<file path="config.mk">
export PLATFORM = asap7
export DESIGN_NAME = atm_account_arbiter_flat
export DESIGN_NICKNAME = d
export VERILOG_FILES = /design/src/rtl/atm_account_arbiter_pkg.sv /design/src/rtl/atm_account_arbiter_if.sv /design/src/rtl/atm_account_arbiter_rr_pick.sv /design/src/rtl/atm_account_arbiter.sv /design/src/flat_wrapper.sv
export SDC_FILE = /design/constraint.sdc
export NUM_CORES = 1
export LEC_CHECK = 0
export ABC_AREA = 1
export BUFFER_PORTS_ARGS = -buffer_cell BUFx2_ASAP7_75t_R
export CAP_MARGIN = 15
export CORE_ASPECT_RATIO = 0.6
export CORE_MARGIN = 2
export CORE_UTILIZATION = 35
export CORNER = BC
export CTS_CLUSTER_DIAMETER = 15
export CTS_CLUSTER_SIZE = 20
export DETAILED_ROUTE_END_ITERATION = 10
export GPL_TIMING_DRIVEN = 1
export PLACE_DENSITY = 0.52
export SLEW_MARGIN = 15
export SYNTH_ARGS = -nofsm -noshare
export SYNTH_HDL_FRONTEND = slang
export SYNTH_HIERARCHICAL = 1
export SYNTH_MINIMUM_KEEP_SIZE = 0
export SYNTH_SLANG_ARGS = --single-unit
</file>
<file path="constraint.sdc">
# times in ps, capacitances in fF
create_clock -name clk -period 950 [get_ports clk]
set_input_delay 95 -clock clk [delete_from_list [all_inputs] [get_ports clk]]
set_output_delay 95 -clock clk [all_outputs]
set_load 2 [all_outputs]
</file>
<file path="src/rtl/atm_account_arbiter_pkg.sv">
// atm_pkg: shared op encodings, arbiter state codes and default widths for the ATM account arbiter
package atm_pkg;
    localparam logic [1:0] OP_WITHDRAW = 2'b00;
    localparam logic [1:0] OP_DEPOSIT  = 2'b01;
    localparam logic [1:0] OP_INQUIRY  = 2'b10;
    localparam logic [1:0] OP_RSVD     = 2'b11;

    typedef logic [1:0] state_t;
    localparam state_t ST_IDLE = 2'd0;
    localparam state_t ST_READ = 2'd1;
    localparam state_t ST_EXEC = 2'd2;
    localparam state_t ST_RESP = 2'd3;

    localparam int DEF_BALANCE_WIDTH = 20;
endpackage

</file>
<file path="src/rtl/atm_account_arbiter_if.sv">
// atm_account_arbiter_if: requester and balance-memory signals; ATM_ARB_TXN_LOG_EN adds txn_count/last_port
interface atm_account_arbiter_if
    import atm_pkg::*;
#(
    parameter int NUM_PORTS     = 2,
    parameter int BALANCE_WIDTH = DEF_BALANCE_WIDTH,
    parameter int ACCT_WIDTH    = 4
);
    logic [NUM_PORTS-1:0]               req;
    logic [2*NUM_PORTS-1:0]             req_op;
    logic [ACCT_WIDTH*NUM_PORTS-1:0]    req_acct;
    logic [BALANCE_WIDTH*NUM_PORTS-1:0] req_value;
    logic [NUM_PORTS-1:0]               gnt;
    logic [NUM_PORTS-1:0]               done;
    logic                               error;
    logic [BALANCE_WIDTH-1:0]           rsp_balance;
    logic                               busy;
    logic                               mem_en;
    logic                               mem_we;
    logic [ACCT_WIDTH-1:0]              mem_addr;
    logic [BALANCE_WIDTH-1:0]           mem_wdata;
    logic [BALANCE_WIDTH-1:0]           mem_rdata;
`ifdef ATM_ARB_TXN_LOG_EN
    logic [15:0]                        txn_count;
    logic [$clog2(NUM_PORTS)-1:0]       last_port;
`endif

    modport master (
        output req, req_op, req_acct, req_value, mem_rdata,
        input  gnt, done, error, rsp_balance, busy, mem_en, mem_we, mem_addr, mem_wdata
`ifdef ATM_ARB_TXN_LOG_EN
        , input txn_count, last_port
`endif
    );

    modport slave (
        input  req, req_op, req_acct, req_value, mem_rdata,
        output gnt, done, error, rsp_balance, busy, mem_en, mem_we, mem_addr, mem_wdata
`ifdef ATM_ARB_TXN_LOG_EN
        , output txn_count, last_port
`endif
    );
endinterface

</file>
<file path="src/rtl/atm_account_arbiter_rr_pick.sv">
// atm_rr_pick: combinational round-robin picker, first requester at or after rr_ptr with wrap
module atm_rr_pick #(
    parameter int NUM_PORTS = 2,
    parameter int IW        = $clog2(NUM_PORTS)
) (
    input  logic [NUM_PORTS-1:0] req,
    input  logic [IW-1:0]        rr_ptr,
    output logic [NUM_PORTS-1:0] gnt,
    output logic [IW-1:0]        idx,
    output logic                 any
);
    int   j;
    logic found;

    assign any = |req;

    // scan ports starting at rr_ptr and take the first one requesting
    always_comb begin
        gnt   = '0;
        idx   = '0;
        found = 1'b0;
        j     = 0;
        for (int i = 0; i < NUM_PORTS; i++) begin
            j = int'(rr_ptr) + i;
            if (j >= NUM_PORTS) j = j - NUM_PORTS;
            if (!found && req[j]) begin
                found  = 1'b1;
                gnt[j] = 1'b1;
                idx    = IW'(j);
            end
        end
    end
endmodule

</file>
<file path="src/rtl/atm_account_arbiter.sv">
// atm_account_arbiter: round-robin atomic read-modify-write access to a shared balance RAM; ATM_ARB_TXN_LOG_EN adds a completion log
module atm_account_arbiter
    import atm_pkg::*;
#(
    parameter int NUM_PORTS     = 2,
    parameter int BALANCE_WIDTH = DEF_BALANCE_WIDTH,
    parameter int ACCT_WIDTH    = 4
) (
    input logic                  clk,
    input logic                  rst,
    atm_account_arbiter_if.slave bus
);
    localparam int IW = $clog2(NUM_PORTS);

    state_t                   state, state_nx;
    logic [IW-1:0]            rr_ptr, cur_idx, pick_idx;
    logic [NUM_PORTS-1:0]     pick_gnt, gnt_q;
    logic                     pick_any;
    logic [1:0]               op_q;
    logic [ACCT_WIDTH-1:0]    acct_q;
    logic [BALANCE_WIDTH-1:0] value_q, rsp_q, new_bal;
    logic [BALANCE_WIDTH:0]   sum;
    logic                     err_q, exec_err, exec_wr;

    atm_rr_pick #(.NUM_PORTS(NUM_PORTS), .IW(IW)) u_pick (
        .req    (bus.req),
        .rr_ptr (rr_ptr),
        .gnt    (pick_gnt),
        .idx    (pick_idx),
        .any    (pick_any)
    );

    // state register
    always_ff @(posedge clk or negedge rst)
        if (!rst) state <= ST_IDLE;
        else      state <= state_nx;

    // next state: a transaction always runs IDLE -> READ -> EXEC -> RESP
    always_comb
        state_nx = (state == ST_IDLE) ? (pick_any ? ST_READ : ST_IDLE) :
                   (state == ST_READ) ? ST_EXEC :
                   (state == ST_EXEC) ? ST_RESP : ST_IDLE;

    // modify step on the read balance; errors and inquiries keep the old balance
    always_comb begin
        sum      = {1'b0, bus.mem_rdata} + {1'b0, value_q};
        new_bal  = bus.mem_rdata;
        exec_err = 1'b0;
        exec_wr  = 1'b0;
        case (op_q)
            OP_WITHDRAW: if (value_q > bus.mem_rdata) exec_err = 1'b1;
                         else begin exec_wr = 1'b1; new_bal = bus.mem_rdata - value_q; end
            OP_DEPOSIT:  if (sum[BALANCE_WIDTH]) exec_err = 1'b1;
                         else begin exec_wr = 1'b1; new_bal = sum[BALANCE_WIDTH-1:0]; end
            OP_INQUIRY:  exec_err = 1'b0;
            default:     exec_err = 1'b1;
        endcase
    end

    // outputs decoded from registered state; the memory is only touched in READ and EXEC
    always_comb begin
        bus.gnt         = gnt_q;
        bus.done        = (state == ST_RESP) ? gnt_q : '0;
        bus.error       = (state == ST_RESP) && err_q;
        bus.busy        = state != ST_IDLE;
        bus.mem_en      = (state == ST_READ) || (state == ST_EXEC && exec_wr);
        bus.mem_we      = (state == ST_EXEC) && exec_wr;
        bus.mem_addr    = acct_q;
        bus.mem_wdata   = (state == ST_EXEC && exec_wr) ? new_bal : '0;
        bus.rsp_balance = rsp_q;
    end

    // latch the winner's request, capture the result and advance the round-robin pointer
    always_ff @(posedge clk or negedge rst)
        if (!rst) begin
            gnt_q   <= '0;
            cur_idx <= '0;
            rr_ptr  <= '0;
            op_q    <= '0;
            acct_q  <= '0;
            value_q <= '0;
            rsp_q   <= '0;
            err_q   <= 1'b0;
        end else begin
            if (state == ST_IDLE && pick_any) begin
                gnt_q   <= pick_gnt;
                cur_idx <= pick_idx;
                op_q    <= bus.req_op[2*pick_idx +: 2];
                acct_q  <= bus.req_acct[ACCT_WIDTH*pick_idx +: ACCT_WIDTH];
                value_q <= bus.req_value[BALANCE_WIDTH*pick_idx +: BALANCE_WIDTH];
            end
            if (state == ST_EXEC) begin
                rsp_q <= new_bal;
                err_q <= exec_err;
            end
            if (state == ST_RESP) begin
                gnt_q  <= '0;
                rr_ptr <= (cur_idx == IW'(NUM_PORTS - 1)) ? '0 : cur_idx + 1'b1;
            end
        end

`ifdef ATM_ARB_TXN_LOG_EN
    // count successful transactions and remember the last completed port
    always_ff @(posedge clk or negedge rst)
        if (!rst) begin
            bus.txn_count <= '0;
            bus.last_port <= '0;
        end else if (state == ST_RESP) begin
            if (!err_q) bus.txn_count <= bus.txn_count + 16'd1;
            bus.last_port <= cur_idx;
        end
`endif
endmodule

</file>
<file path="src/flat_wrapper.sv">
// flat-port wrapper written by rule: the top's interface ports become plain ports
module atm_account_arbiter_flat import atm_pkg::*;
#(
    parameter int NUM_PORTS     = 2,
    parameter int BALANCE_WIDTH = DEF_BALANCE_WIDTH,
    parameter int ACCT_WIDTH    = 4
)
  (clk, rst, bus_req, bus_req_op, bus_req_acct, bus_req_value, bus_mem_rdata, bus_gnt, bus_done, bus_error, bus_rsp_balance, bus_busy, bus_mem_en, bus_mem_we, bus_mem_addr, bus_mem_wdata);
  atm_account_arbiter_if #(.NUM_PORTS(NUM_PORTS), .BALANCE_WIDTH(BALANCE_WIDTH), .ACCT_WIDTH(ACCT_WIDTH)) bus_i ();
  input logic clk;
  input logic rst;
  input wire logic [$bits(bus_i.req)-1:0] bus_req;
  input wire logic [$bits(bus_i.req_op)-1:0] bus_req_op;
  input wire logic [$bits(bus_i.req_acct)-1:0] bus_req_acct;
  input wire logic [$bits(bus_i.req_value)-1:0] bus_req_value;
  input wire logic [$bits(bus_i.mem_rdata)-1:0] bus_mem_rdata;
  output wire logic [$bits(bus_i.gnt)-1:0] bus_gnt;
  output wire logic [$bits(bus_i.done)-1:0] bus_done;
  output wire logic [$bits(bus_i.error)-1:0] bus_error;
  output wire logic [$bits(bus_i.rsp_balance)-1:0] bus_rsp_balance;
  output wire logic [$bits(bus_i.busy)-1:0] bus_busy;
  output wire logic [$bits(bus_i.mem_en)-1:0] bus_mem_en;
  output wire logic [$bits(bus_i.mem_we)-1:0] bus_mem_we;
  output wire logic [$bits(bus_i.mem_addr)-1:0] bus_mem_addr;
  output wire logic [$bits(bus_i.mem_wdata)-1:0] bus_mem_wdata;
  assign bus_i.req = bus_req;
  assign bus_i.req_op = bus_req_op;
  assign bus_i.req_acct = bus_req_acct;
  assign bus_i.req_value = bus_req_value;
  assign bus_i.mem_rdata = bus_mem_rdata;
  assign bus_gnt = bus_i.gnt;
  assign bus_done = bus_i.done;
  assign bus_error = bus_i.error;
  assign bus_rsp_balance = bus_i.rsp_balance;
  assign bus_busy = bus_i.busy;
  assign bus_mem_en = bus_i.mem_en;
  assign bus_mem_we = bus_i.mem_we;
  assign bus_mem_addr = bus_i.mem_addr;
  assign bus_mem_wdata = bus_i.mem_wdata;
  atm_account_arbiter #(.NUM_PORTS(NUM_PORTS), .BALANCE_WIDTH(BALANCE_WIDTH), .ACCT_WIDTH(ACCT_WIDTH)) u_core (.clk(clk), .rst(rst), .bus(bus_i));
endmodule
</file>
<file path="asap7_excerpts/config.mk">
# From asap7/config.mk (excerpt)
# The design's config.mk overrides what is set with ?=.
export DONT_USE_CELLS          = *x1p*_ASAP7* *xp*_ASAP7*
export DONT_USE_CELLS          += SDF* ICG*
export IO_PLACER_H             ?= M4
export IO_PLACER_V             ?= M5
export MIN_ROUTING_LAYER       ?= M2
export MIN_CLK_ROUTING_LAYER   ?= M4
export MAX_ROUTING_LAYER       ?= M7
</file>
<file path="asap7_excerpts/tech.lef">
# From asap7/lef/asap7_tech_1x_201209.lef (excerpt)
LAYER M2
  TYPE ROUTING ;
  DIRECTION HORIZONTAL ;
  WIDTH 0.018 ;
  PITCH 0.045 0.036 ;
END M2
LAYER M3
  TYPE ROUTING ;
  DIRECTION VERTICAL ;
  PITCH 0.036 ;
  WIDTH 0.018 ;
END M3
LAYER M4
  TYPE ROUTING ;
  DIRECTION HORIZONTAL ;
  PITCH 0.048 ;
  WIDTH 0.024 ;
END M4
LAYER M5
  TYPE ROUTING ;
  DIRECTION VERTICAL ;
  PITCH 0.048 ;
  WIDTH 0.024 ;
END M5
LAYER M6
  TYPE ROUTING ;
  DIRECTION HORIZONTAL ;
  PITCH 0.064 ;
  WIDTH 0.032 ;
END M6
LAYER M7
  TYPE ROUTING ;
  DIRECTION VERTICAL ;
  PITCH 0.064 ;
  WIDTH 0.032 ;
  TYPE ROUTING ;
  DIRECTION VERTICAL ;
END M7
# From asap7/lef/asap7sc7p5t_28_R_1x_220121a.lef (excerpt)
SITE asap7sc7p5t
  CLASS CORE ;
  SIZE 0.054 BY 0.270 ;
END asap7sc7p5t
</file>
<file path="asap7_excerpts/setRC.tcl">
# From asap7/setRC.tcl (excerpt)
# kohm/um and fF/um, for estimates until the routed wires are extracted.
set_layer_rc -layer M2 -resistance 4.62311E-02 -capacitance 1.84542E-01
set_layer_rc -layer M3 -resistance 3.63251E-02 -capacitance 1.53955E-01
set_layer_rc -layer M4 -resistance 2.03083E-02 -capacitance 1.89434E-01
set_layer_rc -layer M5 -resistance 1.93005E-02 -capacitance 1.71593E-01
set_layer_rc -layer M6 -resistance 1.18619E-02 -capacitance 1.76146E-01
set_layer_rc -layer M7 -resistance 1.25311E-02 -capacitance 1.47030E-01
set_wire_rc -signal -resistance 3.23151E-02 -capacitance 1.73323E-01
set_wire_rc -clock -resistance 5.13971E-02 -capacitance 1.44549E-01
</file>
<file path="asap7_excerpts/cells.lib">
/* An excerpt, not the whole library; the values are those that the flow read. It holds, for a
   selection of cell families, the type with the most total area after synthesis of the first run.
   It also covers part of the worst setup path after layout of the first run. Delay tables are given
   for some arcs of that path. Where several tables fit an arc's edges, the slowest sets its delay;
   tables that set no delay on this path are left out. Further tables are examples, with their first
   few index points only. All files have the units and conditions of the first. Everything else is
   left out. */
/* asap7/lib/NLDM/asap7sc7p5t_AO_RVT_FF_nldm_211120.lib.gz */
library (asap7sc7p5t_AO_RVT_FF_nldm_211120) {
  delay_model : table_lookup;
  capacitive_load_unit (1,ff);
  leakage_power_unit : "1pW";
  time_unit : "1ps";
  voltage_unit : "1V";
  nom_temperature : 0;
  nom_voltage : 0.77;
  operating_conditions (PVT_0P77V_0C) {
    process : 1;
    temperature : 0;
    voltage : 0.77;
  }
  power_lut_template (power_template_7x7_x1) {
    variable_1 : input_transition_time;
    variable_2 : total_output_net_capacitance;
  }
  cell (AOI21x1_ASAP7_75t_R) {
    area : 0.11664;
    leakage_power () {
      value : 80.7926;
    }
    pin (Y) {
      direction : output;
      function : "(!A1 * !B) + (!A2 * !B)";
      max_capacitance : 23.04;
      internal_power () {
        related_pin : "B";
        when : "(!A1 * !A2)";
        rise_power (power_template_7x7_x1) {
          index_1 ("5, 10, 20");
          index_2 ("0.36, 0.72");
          values ( \
            "0.3248, 0.329582", \
            "0.319334, 0.321987", \
            "0.323579, 0.324528" \
          );
        }
      }
    }
    pin (A1) {
      direction : input;
      capacitance : 1.23979;
      rise_capacitance : 1.22328;
      fall_capacitance : 1.23979;
    }
    pin (A2) {
      direction : input;
      capacitance : 1.08977;
      rise_capacitance : 1.08884;
      fall_capacitance : 1.08977;
    }
    pin (B) {
      direction : input;
      capacitance : 1.24162;
      rise_capacitance : 1.24162;
      fall_capacitance : 1.23913;
    }
  }
}
/* asap7/lib/NLDM/asap7sc7p5t_OA_RVT_FF_nldm_211120.lib.gz */
library (asap7sc7p5t_OA_RVT_FF_nldm_211120) {
  cell (OAI21x1_ASAP7_75t_R) {
    area : 0.11664;
    leakage_power () {
      value : 91.5746;
    }
    pin (Y) {
      direction : output;
      function : "(!A1 * !A2) + (!B)";
      max_capacitance : 46.08;
    }
    pin (A1) {
      direction : input;
      capacitance : 1.23921;
      rise_capacitance : 1.23921;
      fall_capacitance : 1.22492;
    }
    pin (A2) {
      direction : input;
      capacitance : 1.07892;
      rise_capacitance : 1.07761;
      fall_capacitance : 1.07892;
    }
    pin (B) {
      direction : input;
      capacitance : 1.37889;
      rise_capacitance : 1.37827;
      fall_capacitance : 1.37889;
    }
  }
}
/* asap7/lib/NLDM/asap7sc7p5t_SIMPLE_RVT_FF_nldm_211120.lib.gz */
library (asap7sc7p5t_SIMPLE_RVT_FF_nldm_250407) {
  lu_table_template (delay_template_7x7) {
    variable_1 : input_net_transition;
    variable_2 : total_output_net_capacitance;
  }
  cell (AND2x2_ASAP7_75t_R) {
    area : 0.08748;
    cell_leakage_power : 91.3895;
    leakage_power () {
      value : 91.3895;
    }
    pin (Y) {
      direction : output;
      function : "(A * B)";
      max_capacitance : 92.16;
    }
    pin (A) {
      direction : input;
      capacitance : 0.565527;
      rise_capacitance : 0.565527;
      fall_capacitance : 0.554236;
    }
    pin (B) {
      direction : input;
      capacitance : 0.577011;
      rise_capacitance : 0.576139;
      fall_capacitance : 0.577011;
    }
  }
  cell (FAx1_ASAP7_75t_R) {
    area : 0.20412;
    pin (CON) {
      direction : output;
      function : "(!A * !B) + (!A * !CI) + (!B * !CI)";
      max_capacitance : 46.08;
      timing () {
        related_pin : "CI";
        timing_sense : negative_unate;
        timing_type : combinational;
        when : "(A * !B)";
        cell_fall (delay_template_7x7) {
          index_1 ("5, 10, 20, 40, 80, 160, 320");
          index_2 ("0.72, 1.44, 2.88, 5.76, 11.52, 23.04, 46.08");
          values ( \
            "10.9892, 14.0294, 19.9788, 31.7355, 55.1373, 101.879, 195.346", \
            "12.4386, 15.5025, 21.48, 33.2613, 56.6808, 103.44, 196.913", \
            "15.3452, 18.5059, 24.4997, 36.3204, 59.7828, 106.553, 200.036", \
            "19.2568, 23.4233, 30.4684, 42.4802, 65.9482, 112.765, 206.252", \
            "24.2047, 29.6151, 38.8998, 53.9053, 78.3794, 125.249, 218.742", \
            "30.1801, 37.2975, 49.3791, 69.267, 100.411, 150.234, 243.798", \
            "37.2115, 46.3424, 62.2412, 88.3059, 129.615, 193.806, 293.949" \
          );
        }
      }
    }
    pin (SN) {
      direction : output;
      function : "(A * B * !CI) + (A * !B * CI) + (!A * B * CI) + (!A * !B * !CI)";
      max_capacitance : 46.08;
    }
    pin (A) {
      direction : input;
      capacitance : 2.04328;
      rise_capacitance : 2.04328;
      fall_capacitance : 2.0414;
    }
    pin (B) {
      direction : input;
      capacitance : 2.24198;
      rise_capacitance : 2.23871;
      fall_capacitance : 2.24198;
    }
    pin (CI) {
      direction : input;
      capacitance : 1.65129;
      rise_capacitance : 1.64904;
      fall_capacitance : 1.65129;
    }
  }
  cell (NAND2x1_ASAP7_75t_R) {
    area : 0.08748;
    pin (Y) {
      direction : output;
      function : "(!A) + (!B)";
      max_capacitance : 46.08;
      timing () {
        related_pin : "A";
        timing_sense : negative_unate;
        timing_type : combinational;
        cell_rise (delay_template_7x7) {
          index_1 ("5, 10, 20, 40, 80, 160, 320");
          index_2 ("0.72, 1.44, 2.88, 5.76, 11.52, 23.04, 46.08");
          values ( \
            "7.75494, 9.7572, 13.6493, 21.2951, 36.4812, 66.7706, 127.311", \
            "9.39398, 11.4082, 15.3268, 23.0008, 38.2052, 68.507, 129.047", \
            "12.2943, 14.6909, 18.764, 26.4519, 41.6977, 72.0438, 132.584", \
            "16.4925, 19.5726, 24.8797, 33.49, 48.736, 79.0879, 139.679", \
            "22.6271, 26.6672, 33.6571, 44.9163, 62.784, 93.2773, 153.858", \
            "31.9254, 37.2873, 46.4897, 61.2265, 84.8613, 121.191, 182.38", \
            "47.13, 54.009, 65.6682, 85.2453, 116.418, 164.373, 238.201" \
          );
        }
      }
    }
    pin (A) {
      direction : input;
      capacitance : 1.07898;
      rise_capacitance : 1.07898;
      fall_capacitance : 1.04531;
    }
    pin (B) {
      direction : input;
      capacitance : 1.08055;
      rise_capacitance : 1.07894;
      fall_capacitance : 1.08055;
    }
  }
  cell (NOR2x1_ASAP7_75t_R) {
    area : 0.08748;
    cell_leakage_power : 45.8729;
    leakage_power () {
      value : 45.8729;
    }
    pin (Y) {
      direction : output;
      function : "(!A * !B)";
      max_capacitance : 46.08;
    }
    pin (A) {
      direction : input;
      capacitance : 1.08944;
      rise_capacitance : 1.05275;
      fall_capacitance : 1.08944;
    }
    pin (B) {
      direction : input;
      capacitance : 1.10419;
      rise_capacitance : 1.10419;
      fall_capacitance : 1.10223;
    }
  }
}
/* asap7/lib/NLDM/asap7sc7p5t_SEQ_RVT_FF_nldm_220123.lib */
library (asap7sc7p5t_SEQ_RVT_FF_nldm_220123) {
  power_lut_template (passive_power_template_7x1) {
    variable_1 : input_transition_time;
  }
  cell (DFFASRHQNx1_ASAP7_75t_R) {
    area : 0.37908;
    leakage_power () {
      value : 190.671;
    }
    pin (QN) {
      direction : output;
      function : "IQN";
      max_capacitance : 46.08;
    }
    pin (CLK) {
      direction : input;
      capacitance : 0.503152;
      rise_capacitance : 0.503152;
      fall_capacitance : 0.502958;
      internal_power () {
        when : "(!D * !RESETN * !SETN * !QN)";
        rise_power (passive_power_template_7x1) {
          index_1 ("5, 10");
          values ( \
            "0.3345, 0.32966" \
          );
        }
      }
    }
    pin (D) {
      direction : input;
      capacitance : 0.623429;
      rise_capacitance : 0.623429;
      fall_capacitance : 0.620511;
    }
    pin (RESETN) {
      direction : input;
      capacitance : 0.802909;
      rise_capacitance : 0.802909;
      fall_capacitance : 0.800303;
    }
    pin (SETN) {
      direction : input;
      capacitance : 1.16446;
      rise_capacitance : 1.16211;
      fall_capacitance : 1.16446;
    }
    ff (IQN,IQNN) {
      clear : "!SETN";
      clocked_on : "CLK";
      next_state : "!D";
      preset : "!RESETN";
    }
  }
}
</file>
After elaboration in Yosys (flattened, before gate mapping)
Cells that the tools add are included.
{ "totals": {"register_bits": 53, "input_bits": 76, "out_inout_bits": 52, "word_cells": 80} }
{ "op_classes": {"n_addsub": 6, "mul": 1, "magnitude_cmp": 7, "n_eq_ne": 5, "shifts": 3, "muxes": 35, "n_bitwise": 1, "n_reduce_logical": 13} }
{ "ops": {"columns": ["operator", "n"], "rows": [
  ["32-bit by 1-bit >= comparator with 1-bit output (second input constant)", 2],
  ["32-bit by 3-bit less-than comparator with 1-bit output (second input constant)", 2],
  ["32-bit two-way mux", 2],
  ["20-bit two-way mux", 3],
  ["20-bit case mux with 2 select lines", 1],
  ["40-bit by 7-bit indexed part select with 20-bit output", 1],
  ["20-bit by 20-bit adder with 21-bit output", 1],
  ["20-bit greater-than comparator", 1],
  ["20-bit subtractor", 1],
  ["1-bit two-way mux", 17],
  ["2-bit two-way mux", 8],
  ["8-bit by 4-bit indexed part select with 4-bit output", 1],
  ["2-bit equality test (second input constant)", 3],
  ["1-bit logical AND", 6],
  ["2-bit by 1-bit equality test with 1-bit output (second input constant)", 2],
  ["2-bit zero test", 2],
  ["3-bit by 1-bit multiplier with 4-bit output (first input constant)", 1],
  ["2-bit nonzero test", 2],
  ["4-bit by 3-bit indexed part select with 2-bit output", 1],
  ["1-bit case mux with 3 select lines", 1],
  ["1-bit by 2-bit subtractor with 3-bit output (second input constant)", 1],
  ["2-bit by 2-bit subtractor with 3-bit output (second input constant)", 1],
  ["1-bit by 1-bit adder with 2-bit output (second input constant)", 1],
  ["1-bit demux with 1-bit select", 2],
  ["other kinds (8)", 8]
]} }

Longest topological paths before layout
Gate-level depths: netlist of the first run.
{ "depth": {"ltp_word": 11, "mapped_depth": 15, "mapped_depth_nobuf": 15} }

Cells and area by module
The synthesis of the first run kept the hierarchy.
{ "by_module_without_submodules": {"columns": ["mod", "n_inst", "cells_per_inst", "area_each_um2", "seq_area_each_um2"], "rows": [
  ["atm_account_arbiter", 1, 831, 93.589, 20.091],
  ["atm_rr_pick", 1, 7, 0.554, 0.000]
]} }

Least setup slack after synthesis of the first run
OpenSTA, ideal clock, no wires.
{ "synth_path": {"path_type": "in2out", "start": "in bus_mem_rdata[0]", "end": "out bus_mem_wdata[17]", "t_arrival_ps": 330.9, "t_required_ps": 855.0, "slack_ps": 524.1, "cell_stages": 14, "n_path_buf": 1, "path_cell_list": "INVx1 -> NOR2x1 -> INVx1 -> FAx1 -> NAND2x1 -> AOI21x1 -> NAND3x1 -> AOI21x1 -> AOI21x1 -> NAND2x2 -> NAND2x2 -> AND2x4 -> BUFx6f -> OA21x2"} }
{ "synth_between": {"elab_chain_cells": 5, "elab_cells_between_ends": 11, "classes_between": "add/sub (2); order compare (1); mux (7); reduce/logical (1)"} }
{ "synth_lines": {"columns": ["element", "line_no", "text"], "rows": [
  ["from (decl)", "flat_wrapper.sv:16", "input wire logic [$bits(bus_i.mem_rdata)-1:0] bus_mem_rdata;"],
  ["20-bit by 20-bit adder with 21-bit output / 20-bit greater-than comparator (equally long branches)", "atm_account_arbiter.sv:46, atm_account_arbiter.sv:51", null],
  ["1-bit two-way mux (on tied branches)", "atm_account_arbiter.sv:53, atm_account_arbiter.sv:51", null],
  ["1-bit case mux with 2 select lines *", "atm_account_arbiter.sv:50", "case (op_q)"],
  ["1-bit logical AND *", null, null],
  ["via bus_mem_we", "flat_wrapper.sv:23", "output wire logic [$bits(bus_i.mem_we)-1:0] bus_mem_we;"],
  ["20-bit two-way mux *", "atm_account_arbiter.sv:69", "bus.mem_wdata = (state == ST_EXEC && exec_wr) ? new_bal : '0;"],
  ["to (decl)", "flat_wrapper.sv:25", "output wire logic [$bits(bus_i.mem_wdata)-1:0] bus_mem_wdata;"]
]} }
Mark *: on every way through the listed nets, which the timed path passes. The rest lies on a longest branch.

Final worst setup path of the first run
{ "layout_path": {"start": "in bus_mem_rdata[0]", "end": "out bus_mem_en"} }
{ "layout_between": {"elab_chain_cells": 5, "elab_cells_between_ends": 7, "classes_between": "add/sub (1); order compare (1); mux (3); reduce/logical (2)"} }
{ "layout_lines": {"columns": ["element", "line_no", "text"], "rows": [
  ["20-bit by 20-bit adder with 21-bit output / 20-bit greater-than comparator (equally long branches)", "atm_account_arbiter.sv:46, atm_account_arbiter.sv:51", null],
  ["1-bit two-way mux (on tied branches)", "atm_account_arbiter.sv:53, atm_account_arbiter.sv:51", null],
  ["1-bit case mux with 2 select lines *", "atm_account_arbiter.sv:50", null],
  ["1-bit logical AND *", "atm_account_arbiter.sv:66", "bus.mem_en = (state == ST_READ) || (state == ST_EXEC && exec_wr);"],
  ["1-bit logical OR *", "atm_account_arbiter.sv:66", null],
  ["to (decl)", "flat_wrapper.sv:22", "output wire logic [$bits(bus_i.mem_en)-1:0] bus_mem_en;"]
]} }
Every way passes the cells marked *; elsewhere a longest branch is shown, timed or not.

The excerpt's cells in the synthesized netlist of the first run
{ "synth_cells_by_type": {"columns": ["lib_cell", "n", "area_um2"], "rows": [
  ["DFFASRHQNx1", 53, 20.091],
  ["AOI21x1", 86, 10.031],
  ["NOR2x1", 108, 9.448],
  ["OAI21x1", 64, 7.465],
  ["AND2x2", 73, 6.386],
  ["NAND2x1", 70, 6.124],
  ["FAx1", 2, 0.408],
  ["other types (23)", 382, 34.190],
  ["all cells", 838, 94.143]
]} }

Cell delays on the worst setup path of the routed design of the first run
Extracted parasitics: loads include the wires, and delays are computed at the effective capacitance, not at the whole load.
{ "layout_path_start": {"path_type": "in2out", "port_arrival_ps": 95.0} }
{ "layout_arcs": {"columns": ["lib_cell", "arc", "edges", "wire_delay_in_ps", "input_slew_ps", "output_load_fF", "cell_delay_ps", "t_out_ps"], "rows": [
  ["BUFx2", "A->Y", "fall->fall", 0.1, 0.2, 3.22, 14.3, 109.4],
  ["INVx1", "A->Y", "fall->rise", 0.3, 11.7, 2.26, 11.4, 121.1],
  ["NOR2x1", "B->Y", "rise->fall", 0.1, 16.5, 4.34, 17.6, 138.8],
  ["INVx1", "A->Y", "fall->rise", 0.9, 34.6, 1.70, 15.3, 155.0],
  ["FAx1", "CI->CON", "rise->fall", 0.1, 18.9, 4.74, 31.6, 186.7],
  ["NAND2x1", "A->Y", "fall->rise", 0.6, 63.7, 1.31, 23.1, 210.3],
  ["AOI21x1", "A2->Y", "rise->fall", 0.1, 24.4, 4.39, 16.9, 227.4],
  ["NAND3x1", "B->Y", "fall->rise", 0.7, 26.3, 2.46, 20.9, 249.0],
  ["AOI21x1", "A1->Y", "rise->fall", 0.2, 25.5, 1.16, 11.6, 260.7],
  ["AOI21x1", "A2->Y", "fall->rise", 0.1, 13.8, 7.20, 25.7, 286.6],
  ["NAND2x2", "B->Y", "rise->fall", 1.3, 48.5, 18.72, 33.3, 321.1],
  ["NAND2x2", "B->Y", "fall->rise", 4.4, 58.0, 5.90, 26.7, 352.2],
  ["AND2x4", "A->Y", "rise->rise", 0.3, 32.3, 11.53, 24.6, 377.1],
  ["INVx2", "A->Y", "rise->fall", 1.3, 23.3, 7.25, 16.5, 394.8],
  ["NAND2x1", "B->Y", "fall->rise", 0.5, 23.2, 0.69, 10.4, 405.7],
  ["BUFx2", "A->Y", "rise->rise", 0.1, 13.4, 2.18, 16.4, 422.2]
]} }
{ "layout_capture": {"t_arrival_ps": 422.4, "t_required_ps": 855.0, "slack_ps": 432.6} }

==> results of run 1 <==
## through the flow
stage | setup slack, ps | util, % | hold WS, ps
floorplan | 524 | - | 37.0
global placement | 442 | 40.3 | 38.9
detailed placement | 435 | 40.3 | 38.9
CTS | 435 | 40.6 | 39.2
global route | 419 | 40.6 | 40.3
finish | 433 | 40.6 | 39.5
## logic make-up (layout without fill, tap and decap cells)
kind of cell	count (synthesis)	in the layout	share of synthesized area [%]
simple gates	285	285	28.3
compound gates	267	267	30.8
buf+inv	175	279	9.90
flops	53	53	21.3
xor+xnor	51	51	8.69
fa+ha+maj	6	6	0.991
other cells	1	53	0.0465
## power breakdown
part | internal [mW] | switching [mW] | leakage, nW | total, mW
registers | 0.144 | 0.0567 | 6.11 | 0.201
logic | 0.347 | 0.518 | 52.3 | 0.865
clock network | 0.0155 | 0.0280 | 0.554 | 0.0434
total | 0.507 | 0.603 | 58.9 | 1.11
## layout make-up
class                      count  area (sq um)  area share, %
clock buffer                   6         0.583          0.547
clock inverter                 2         0.175          0.164
inverter                     141          6.44           6.05
multi-input combinational    609          64.7           60.7
sequential                    53          20.1           18.9
tap                           92          2.68           2.52
tie                           53          2.32           2.18
timing repair buffer         130          9.58           8.99
## cell usage in the layout (no fill, tap or decap)
| master | count |
|---|---|
| BUFx2 | 128 |
| INVx1 | 126 |
| NOR2x1 | 108 |
| AO21x1 | 86 |
| AOI21x1 | 86 |
| AND2x2 | 73 |
| NAND2x1 | 70 |
| OAI21x1 | 64 |
| DFFASRHQNx1 | 53 |
| TIEHIx1 | 53 |
| XOR2x2 | 37 |
| XNOR2x2 | 14 |
| OA21x2 | 12 |
| INVx2 | 11 |
| OAI22x1 | 11 |
| NAND3x1 | 8 |
| NAND2x2 | 7 |
| AND2x4 | 6 |
| BUFx4 | 5 |
| AOI22x1 | 5 |
| INVx3 | 4 |
| MAJx2 | 4 |
| AND3x1 | 4 |
| NOR2x2 | 3 |
| OR2x2 | 3 |
| AO22x1 | 3 |
| INVx4 | 2 |
| NOR3x1 | 2 |
| FAx1 | 2 |
| BUFx3 | 2 |
| OR4x1 | 1 |
| BUFx6f | 1 |
## per-layer routing
metal | track usage [%] | wire, um | vias to the layer above
M1 | - | - | 2896
M2 | 19.4 | 1220 | 4002
M3 | 11.9 | 1030 | 424
M4 | 2.36 | 231 | 90
M5 | 1.74 | 104 | 0
M6 | 0 | 0 | 0
M7 | 0 | 0 | -
## flip-flops by register name, summed over array words and instances (netlist names)
register,cells
u_core/cur_idx,1
u_core/value_q,20
u_core/rr_ptr,1
u_core/bus.mem_addr,4
u_core/err_q,1
u_core/bus.rsp_balance,20
u_core/state,2
u_core/bus.gnt,2
u_core/op_q,2
## worst paths after layout
kind	endpoint	cells past startpoint
hold / removal	u_core/bus.rsp_balance[0]	1
setup reg to reg	u_core/bus.rsp_balance[10]	14
hold reg to reg	u_core/bus.rsp_balance[0]	1
min in group asynchronous	u_core/bus.mem_addr[0]	1
setup / recovery	bus_mem_en	16
max in group asynchronous	u_core/bus.rsp_balance[12]	1
## worst max-delay path: cells and delay by family
kind            cells  cell delay [ps]
simple gates        7              157
buf+inv             5               74
compound gates      3               54
fa+ha+maj           1               32
==> metrics.md, run 1 <==
| Metric | Value |
|---|---|
| Resized Gates After CTS | `0` |
| Final instance area | `roughly 110 sq um` |
| WS Path Type | `in -> out` |
| Hold_sp | `u_core/bus.rsp_balance[0]` |
| Dpl cell area | `approximately 110 sq um` |
| Top cells by area, synth | `DFFASRHQNx1 21%, AOI21x1 11%, NOR2x1 10%` |
| Share of cells above drive strength 1 | `between 30% and 40%` |
| Slew headroom | `just over 40%` |
| Inst Count DP | `1078` |
| Final WL | `approximately 2.6 mm` |
| DR WL/cell | `around 2.4 um` |
| Synth top area share | `21.3%` |
| Post-CTS setup buffer count | `0` |
| Vias | `7412` |
| Setup violations, final | `0` |
| Ant diodes | `0` |
| Site row count | `46` |
| Worst R2R Setup Slack | `slightly below 600 ps` |
| Avg Cell Area, Syn | `approximately 0.11 sq um` |
| Worst-path cell chain | `BUFx2, INVx1, NOR2x1, INVx1, FAx1, NAND2x1, AOI21x1, NAND3x1, AOI21x1, AOI21x1, NAND2x2, NAND2x2, AND2x4, INVx2, NAND2x1, BUFx2` |
| LEAKAGE | `58.9 nW` |
| FMAX | `1930 MHz` |
| Critical Path Most Common Cell | `AOI21x1` |
| Final Cycle Share | `54.5%` |
| Critical path launch point | `bus_mem_rdata[0]` |
| Fin Setup TNS | `0 ps` |
| Layout filler cell count | `1441` |
| DRT iter0 DRCs | `~130` |
| Dominant cell type by area after synthesis | `DFFASRHQNx1` |
| Top_reg_cell synth | `DFFASRHQNx1` |
| Crit end category | `output pin` |
| Floorplan Core Area | `between 200 and 300 sq um` |
| Initial Util | `between 30% and 40%` |
| P&R area growth vs syn | `13.2%` |
| Least-Margin Pin Slew | `approximately 190 ps` |
| Worst r2r src | `u_core/value_q[0]` |
| # nets final | `1071` |
| Crit path largest cell delay | `between 30 and 40 ps` |
| Clk root buf | `BUFx4` |
| CP max-delay cell | `NAND2x2` |
| Post-synth cell types | `30` |
| Num CTS Buffers | `5` |
| Final Critical Period | `approximately 520 ps` |
| CTS Buffer Depth | `2` |
| Die Height | `roughly 17 um` |
| Drt first pass iters | `3` |
| Status | `complete, no violations` |
| CTS Hold Buffers Added | `0` |
| Clock Latency Late Sink | `roughly 44 ps` |
| Remaining DRCs | `0` |
| Largest net degree at the start of global routing | `54` |
| Hold Vio Cnt, Final | `0` |
| Startpoint types | `input port` |
| Yosys reg bits | `53` |
| Post-Syn Instances | `838` |
| PwrDens | `10400 mW/mm^2` |
| Overflow after GRT | `0` |
| CTS sink cnt | `53` |
| Clock slew at reported path FFs | `22 ps` |
| CTS H-tree lvls | `2` |
| Worst EP required | `855 ps` |
| First-pass GRT wire length | `3.85 mm` |
| Critical-path maximum fanout | `14` |
| Vias in the first global route | `6627` |
| Worst Path Arrival | `422 ps` |
| Vias per cell | `6.83` |
| Most frequent cell after synthesis | `INVx1` |
| Total track usage | `7.23%` |
| Die X-Extent | `25.2 um` |
| Final Slew Violations | `0` |
| DP Wirelength | `2.24 mm` |
| Peak supply drop | `1.72 mV` |
| Ys Warns | `34` |
| Fin cells | `between 1k and 1.5k` |
| GPL Wtd Cong | `0.578` |
| Hold Crit Class | `reg -> reg` |
| Post-synthesis sequential area ratio | `21.3%` |
| Total die area | `420 sq um` |
| RSZ-0062 raised after global routing | `false` |
| Routed Antenna Nets | `0` |
| TritonCTS clock tree | `done` |
| Power, Total | `1.11 mW` |
| Ports | `128` |
| Synth cell count leaders | `126 x INVx1, 108 x NOR2x1, 86 x AO21x1, 86 x AOI21x1, 73 x AND2x2` |
| Port bufs | `127` |
| Max-Cap Viols | `0` |
| Clock Skew | `2.98 ps` |
| Synth async-reset ratio | `100%` |
| Cell area after synthesis | `94.1 sq um` |
No activity file was read; power rests on OpenSTA's default activity.
==> run 2: changes to the inputs <==
--- a/config.mk
+++ b/config.mk
@@ -16,7 +16,7 @@
 export CTS_CLUSTER_SIZE = 20
 export DETAILED_ROUTE_END_ITERATION = 10
 export GPL_TIMING_DRIVEN = 1
-export PLACE_DENSITY = 0.52
+export PLACE_DENSITY = 0.54
 export SLEW_MARGIN = 15
 export SYNTH_ARGS = -nofsm -noshare
 export SYNTH_HDL_FRONTEND = slang
==> constraint.sdc (replaced) <==
# times in ps, capacitances in fF
create_clock -name clk -period 440 [get_ports clk]
set_input_delay 44 -clock clk [delete_from_list [all_inputs] [get_ports clk]]
set_output_delay 44 -clock clk [all_outputs]
set_load 2 [all_outputs]
==> run 2 against run 1 <==
Clock-buffer cell count up 1. Global-route usage is 0.22 points higher. Critical path depth down 2. Total power rose by 120%. Core utilization increased by 0.38 points. Sequential cell count stayed put. Combinational power increased by 120%. Cell count rose by 1.0%. Register-to-register slack got worse by 480 ps. Routed wire length up 2.6%. Final area rose by 0.94%. Highest routed layer unchanged.
==> metrics.md, run 2 (synthesis results as in run 1) <==
| Metric | Value |
|---|---|
| Die Height | `16.7 um` |
| Remaining DRCs | `0` |
| Slew headroom | `42.6%` |
| # nets final | `1082` |
| DRT iter0 DRCs | `150` |
| Worst R2R Setup Slack | `105 ps` |
| WS Path Type | `reg -> out` |
| Worst EP required | `396 ps` |
| Total track usage | `7.45%` |
| Critical-path maximum fanout | `14` |
| CP max-delay cell | `DFFASRHQNx1` |
| DR WL/cell | `2.42 um` |
| Status | `complete, no violations` |
| Num CTS Buffers | `5` |
| CTS H-tree lvls | `2` |
| Vias | `approximately 7.5k` |
| Crit end category | `output pin` |
| DP Wirelength | `2.32 mm` |
| Clock Skew | `4.64 ps` |
| Worst Path Arrival | `379 ps` |
| Critical Path Most Common Cell | `NAND2x2` |
| Crit path largest cell delay | `between 60 and 70 ps` |
| Hold Crit Class | `in -> reg` |
| Commonest non-fill, non-tap cell in the layout | `BUFx2` |
| Peak supply drop | `5.21 mV` |
| Drt first pass iters | `4` |
| Vias per cell | `slightly below 7` |
| Buf/Inv on CP | `3` |
| Final WL | `about 2.7 mm` |
| Layout filler cell count | `1431` |
| Resized Gates After CTS | `0` |
| Cell family with most CP delay | `simple AND/OR/NAND/NOR gates` |
| CTS Hold Buffers Added | `0` |
| Final Slew Violations | `0` |
| First-pass GRT wire length | `3.93 mm` |
| CTS sink cnt | `53` |
| Clock Latency Late Sink | `between 40 and 50 ps` |
| Final Cycle Share | `a little over nine tenths` |
| Site row count | `46` |
| Routed Antenna Nets | `0` |
| Most frequent cells in the layout | `129 x BUFx2, 126 x INVx1, 108 x NOR2x1` |
| Port bufs | `127` |
| Fin Setup TNS | `0 ps` |
| Clock slew at reported path FFs | `between 20 and 25 ps` |
| Overflow after GRT | `0` |
| Max-Cap Viols | `0` |
| LEAKAGE | `between 50 and 60 nW` |
| TritonCTS clock tree | `done` |
| Die X-Extent | `25.2 um` |
| Startpoint types | `flop` |
| Worst-path cell chain | `XOR2x2, NAND2x2, INVx2, AND2x4, NAND2x1, NOR2x1, OAI21x1, NAND2x2, NAND2x2, NAND2x2, AND2x4, INVx2, NOR2x1, BUFx2` |
| CTS Buffer Depth | `2` |
| FMAX | `2360 MHz` |
| GPL Wtd Cong | `0.602` |
| Final Critical Period | `423 ps` |
| Total die area | `420 sq um` |
| Floorplan Core Area | `262 sq um` |
| Ports | `approximately 130` |
| Core Util, Final | `about two fifths` |
| PwrDens | `22600 mW/mm^2` |
| Clk root buf | `BUFx4` |
| Vias in the first global route | `between 6k and 7k` |
| Multi-input gate area | `64.7 sq um` |
| Share of cells above drive strength 1 | `32.1%` |
| P&R area growth vs syn | `14.3%` |
| Storage cell area | `20.1 sq um` |
| Ant diodes | `0` |
| Initial Util | `about 36%` |
| Largest net degree at the start of global routing | `58` |
| Setup violations, final | `0` |
| RSZ-0062 raised after global routing | `false` |
| Hold Vio Cnt, Final | `0` |
| Least-Margin Pin Slew | `184 ps` |
-- run 2: cell types whose count changed in the layout (fill, tap and decap cells not counted) --
cell,delta
BUFx6f,+1
INVx4,-1
BUFx2,+1
BUFx3,+10
-- run 2: layout make-up --
class / count / share of cell area [%]
inverters: 141 / 5.99
repair buffers: 141 / 9.85
clock inverters: 1 / 0.0813
well taps: 92 / 2.49
clock buffers: 7 / 0.610
tie cells: 53 / 2.16
flip-flops and latches: 53 / 18.7
multi-input cells: 609 / 60.1
-- run 2: final timing paths --
path,startpoint,endpoint,cells past startpoint
max in group asynchronous,rst,u_core/bus.rsp_balance[7],1
setup / recovery,u_core/value_q[5],bus_mem_wdata[14],14
min in group asynchronous,rst,u_core/bus.mem_addr[0],1
hold reg to reg,u_core/bus.rsp_balance[0],u_core/bus.rsp_balance[0],1
hold / removal,bus_mem_rdata[1],u_core/bus.rsp_balance[1],3
setup reg to reg,u_core/value_q[5],u_core/bus.rsp_balance[10],14
-- run 2: power breakdown --
part,leakage (nW),internal (mW),switching (mW)
Combinational,53.2,0.773,1.15
Clock,0.533,0.0348,0.0589
Sequential,6.11,0.311,0.107
-- run 2: repair_timing --
| action | in CTS | in global routing |
|---|---|---|
| setup buffers | 0 | 6 |
| hold endpoints to repair | 0 | 0 |
| setup endpoints to repair | 0 | 6 |
-- run 2: through the flow --
step / std cells / cell area (sq um) / total power, mW / worst slack [ps] / hold WS (ps)
finish: 1097 / 108 / 2.43 / 17.1 / 13.3
global route: 1097 / 108 / 2.54 / 2.44 / 13.5
CTS: 1091 / 107 / 2.42 / 13.6 / 12.8
detailed placement: 1083 / 106 / 2.32 / 57.6 / 39.4
global placement: 1082 / 106 / 2.33 / 63.1 / 39.2
floorplan: 890 / 96.4 / 2.04 / 111 / 27.1
-- run 2: metal layers --
layer | wire, um | global-route usage, % | vias to the layer above
M6 | 0 | 0 | 0
M1 | - | - | 2919
M5 | 119 | 2.06 | 0
M2 | 1220 | 19.8 | 3991
M7 | 0 | 0 | -
M3 | 965 | 11.1 | 469
M4 | 354 | 3.78 | 101
-- run 2: tightest hold or removal path, stage by stage --
cell     delay, ps
BUFx2           14
AOI21x1          9
AOI21x1          7
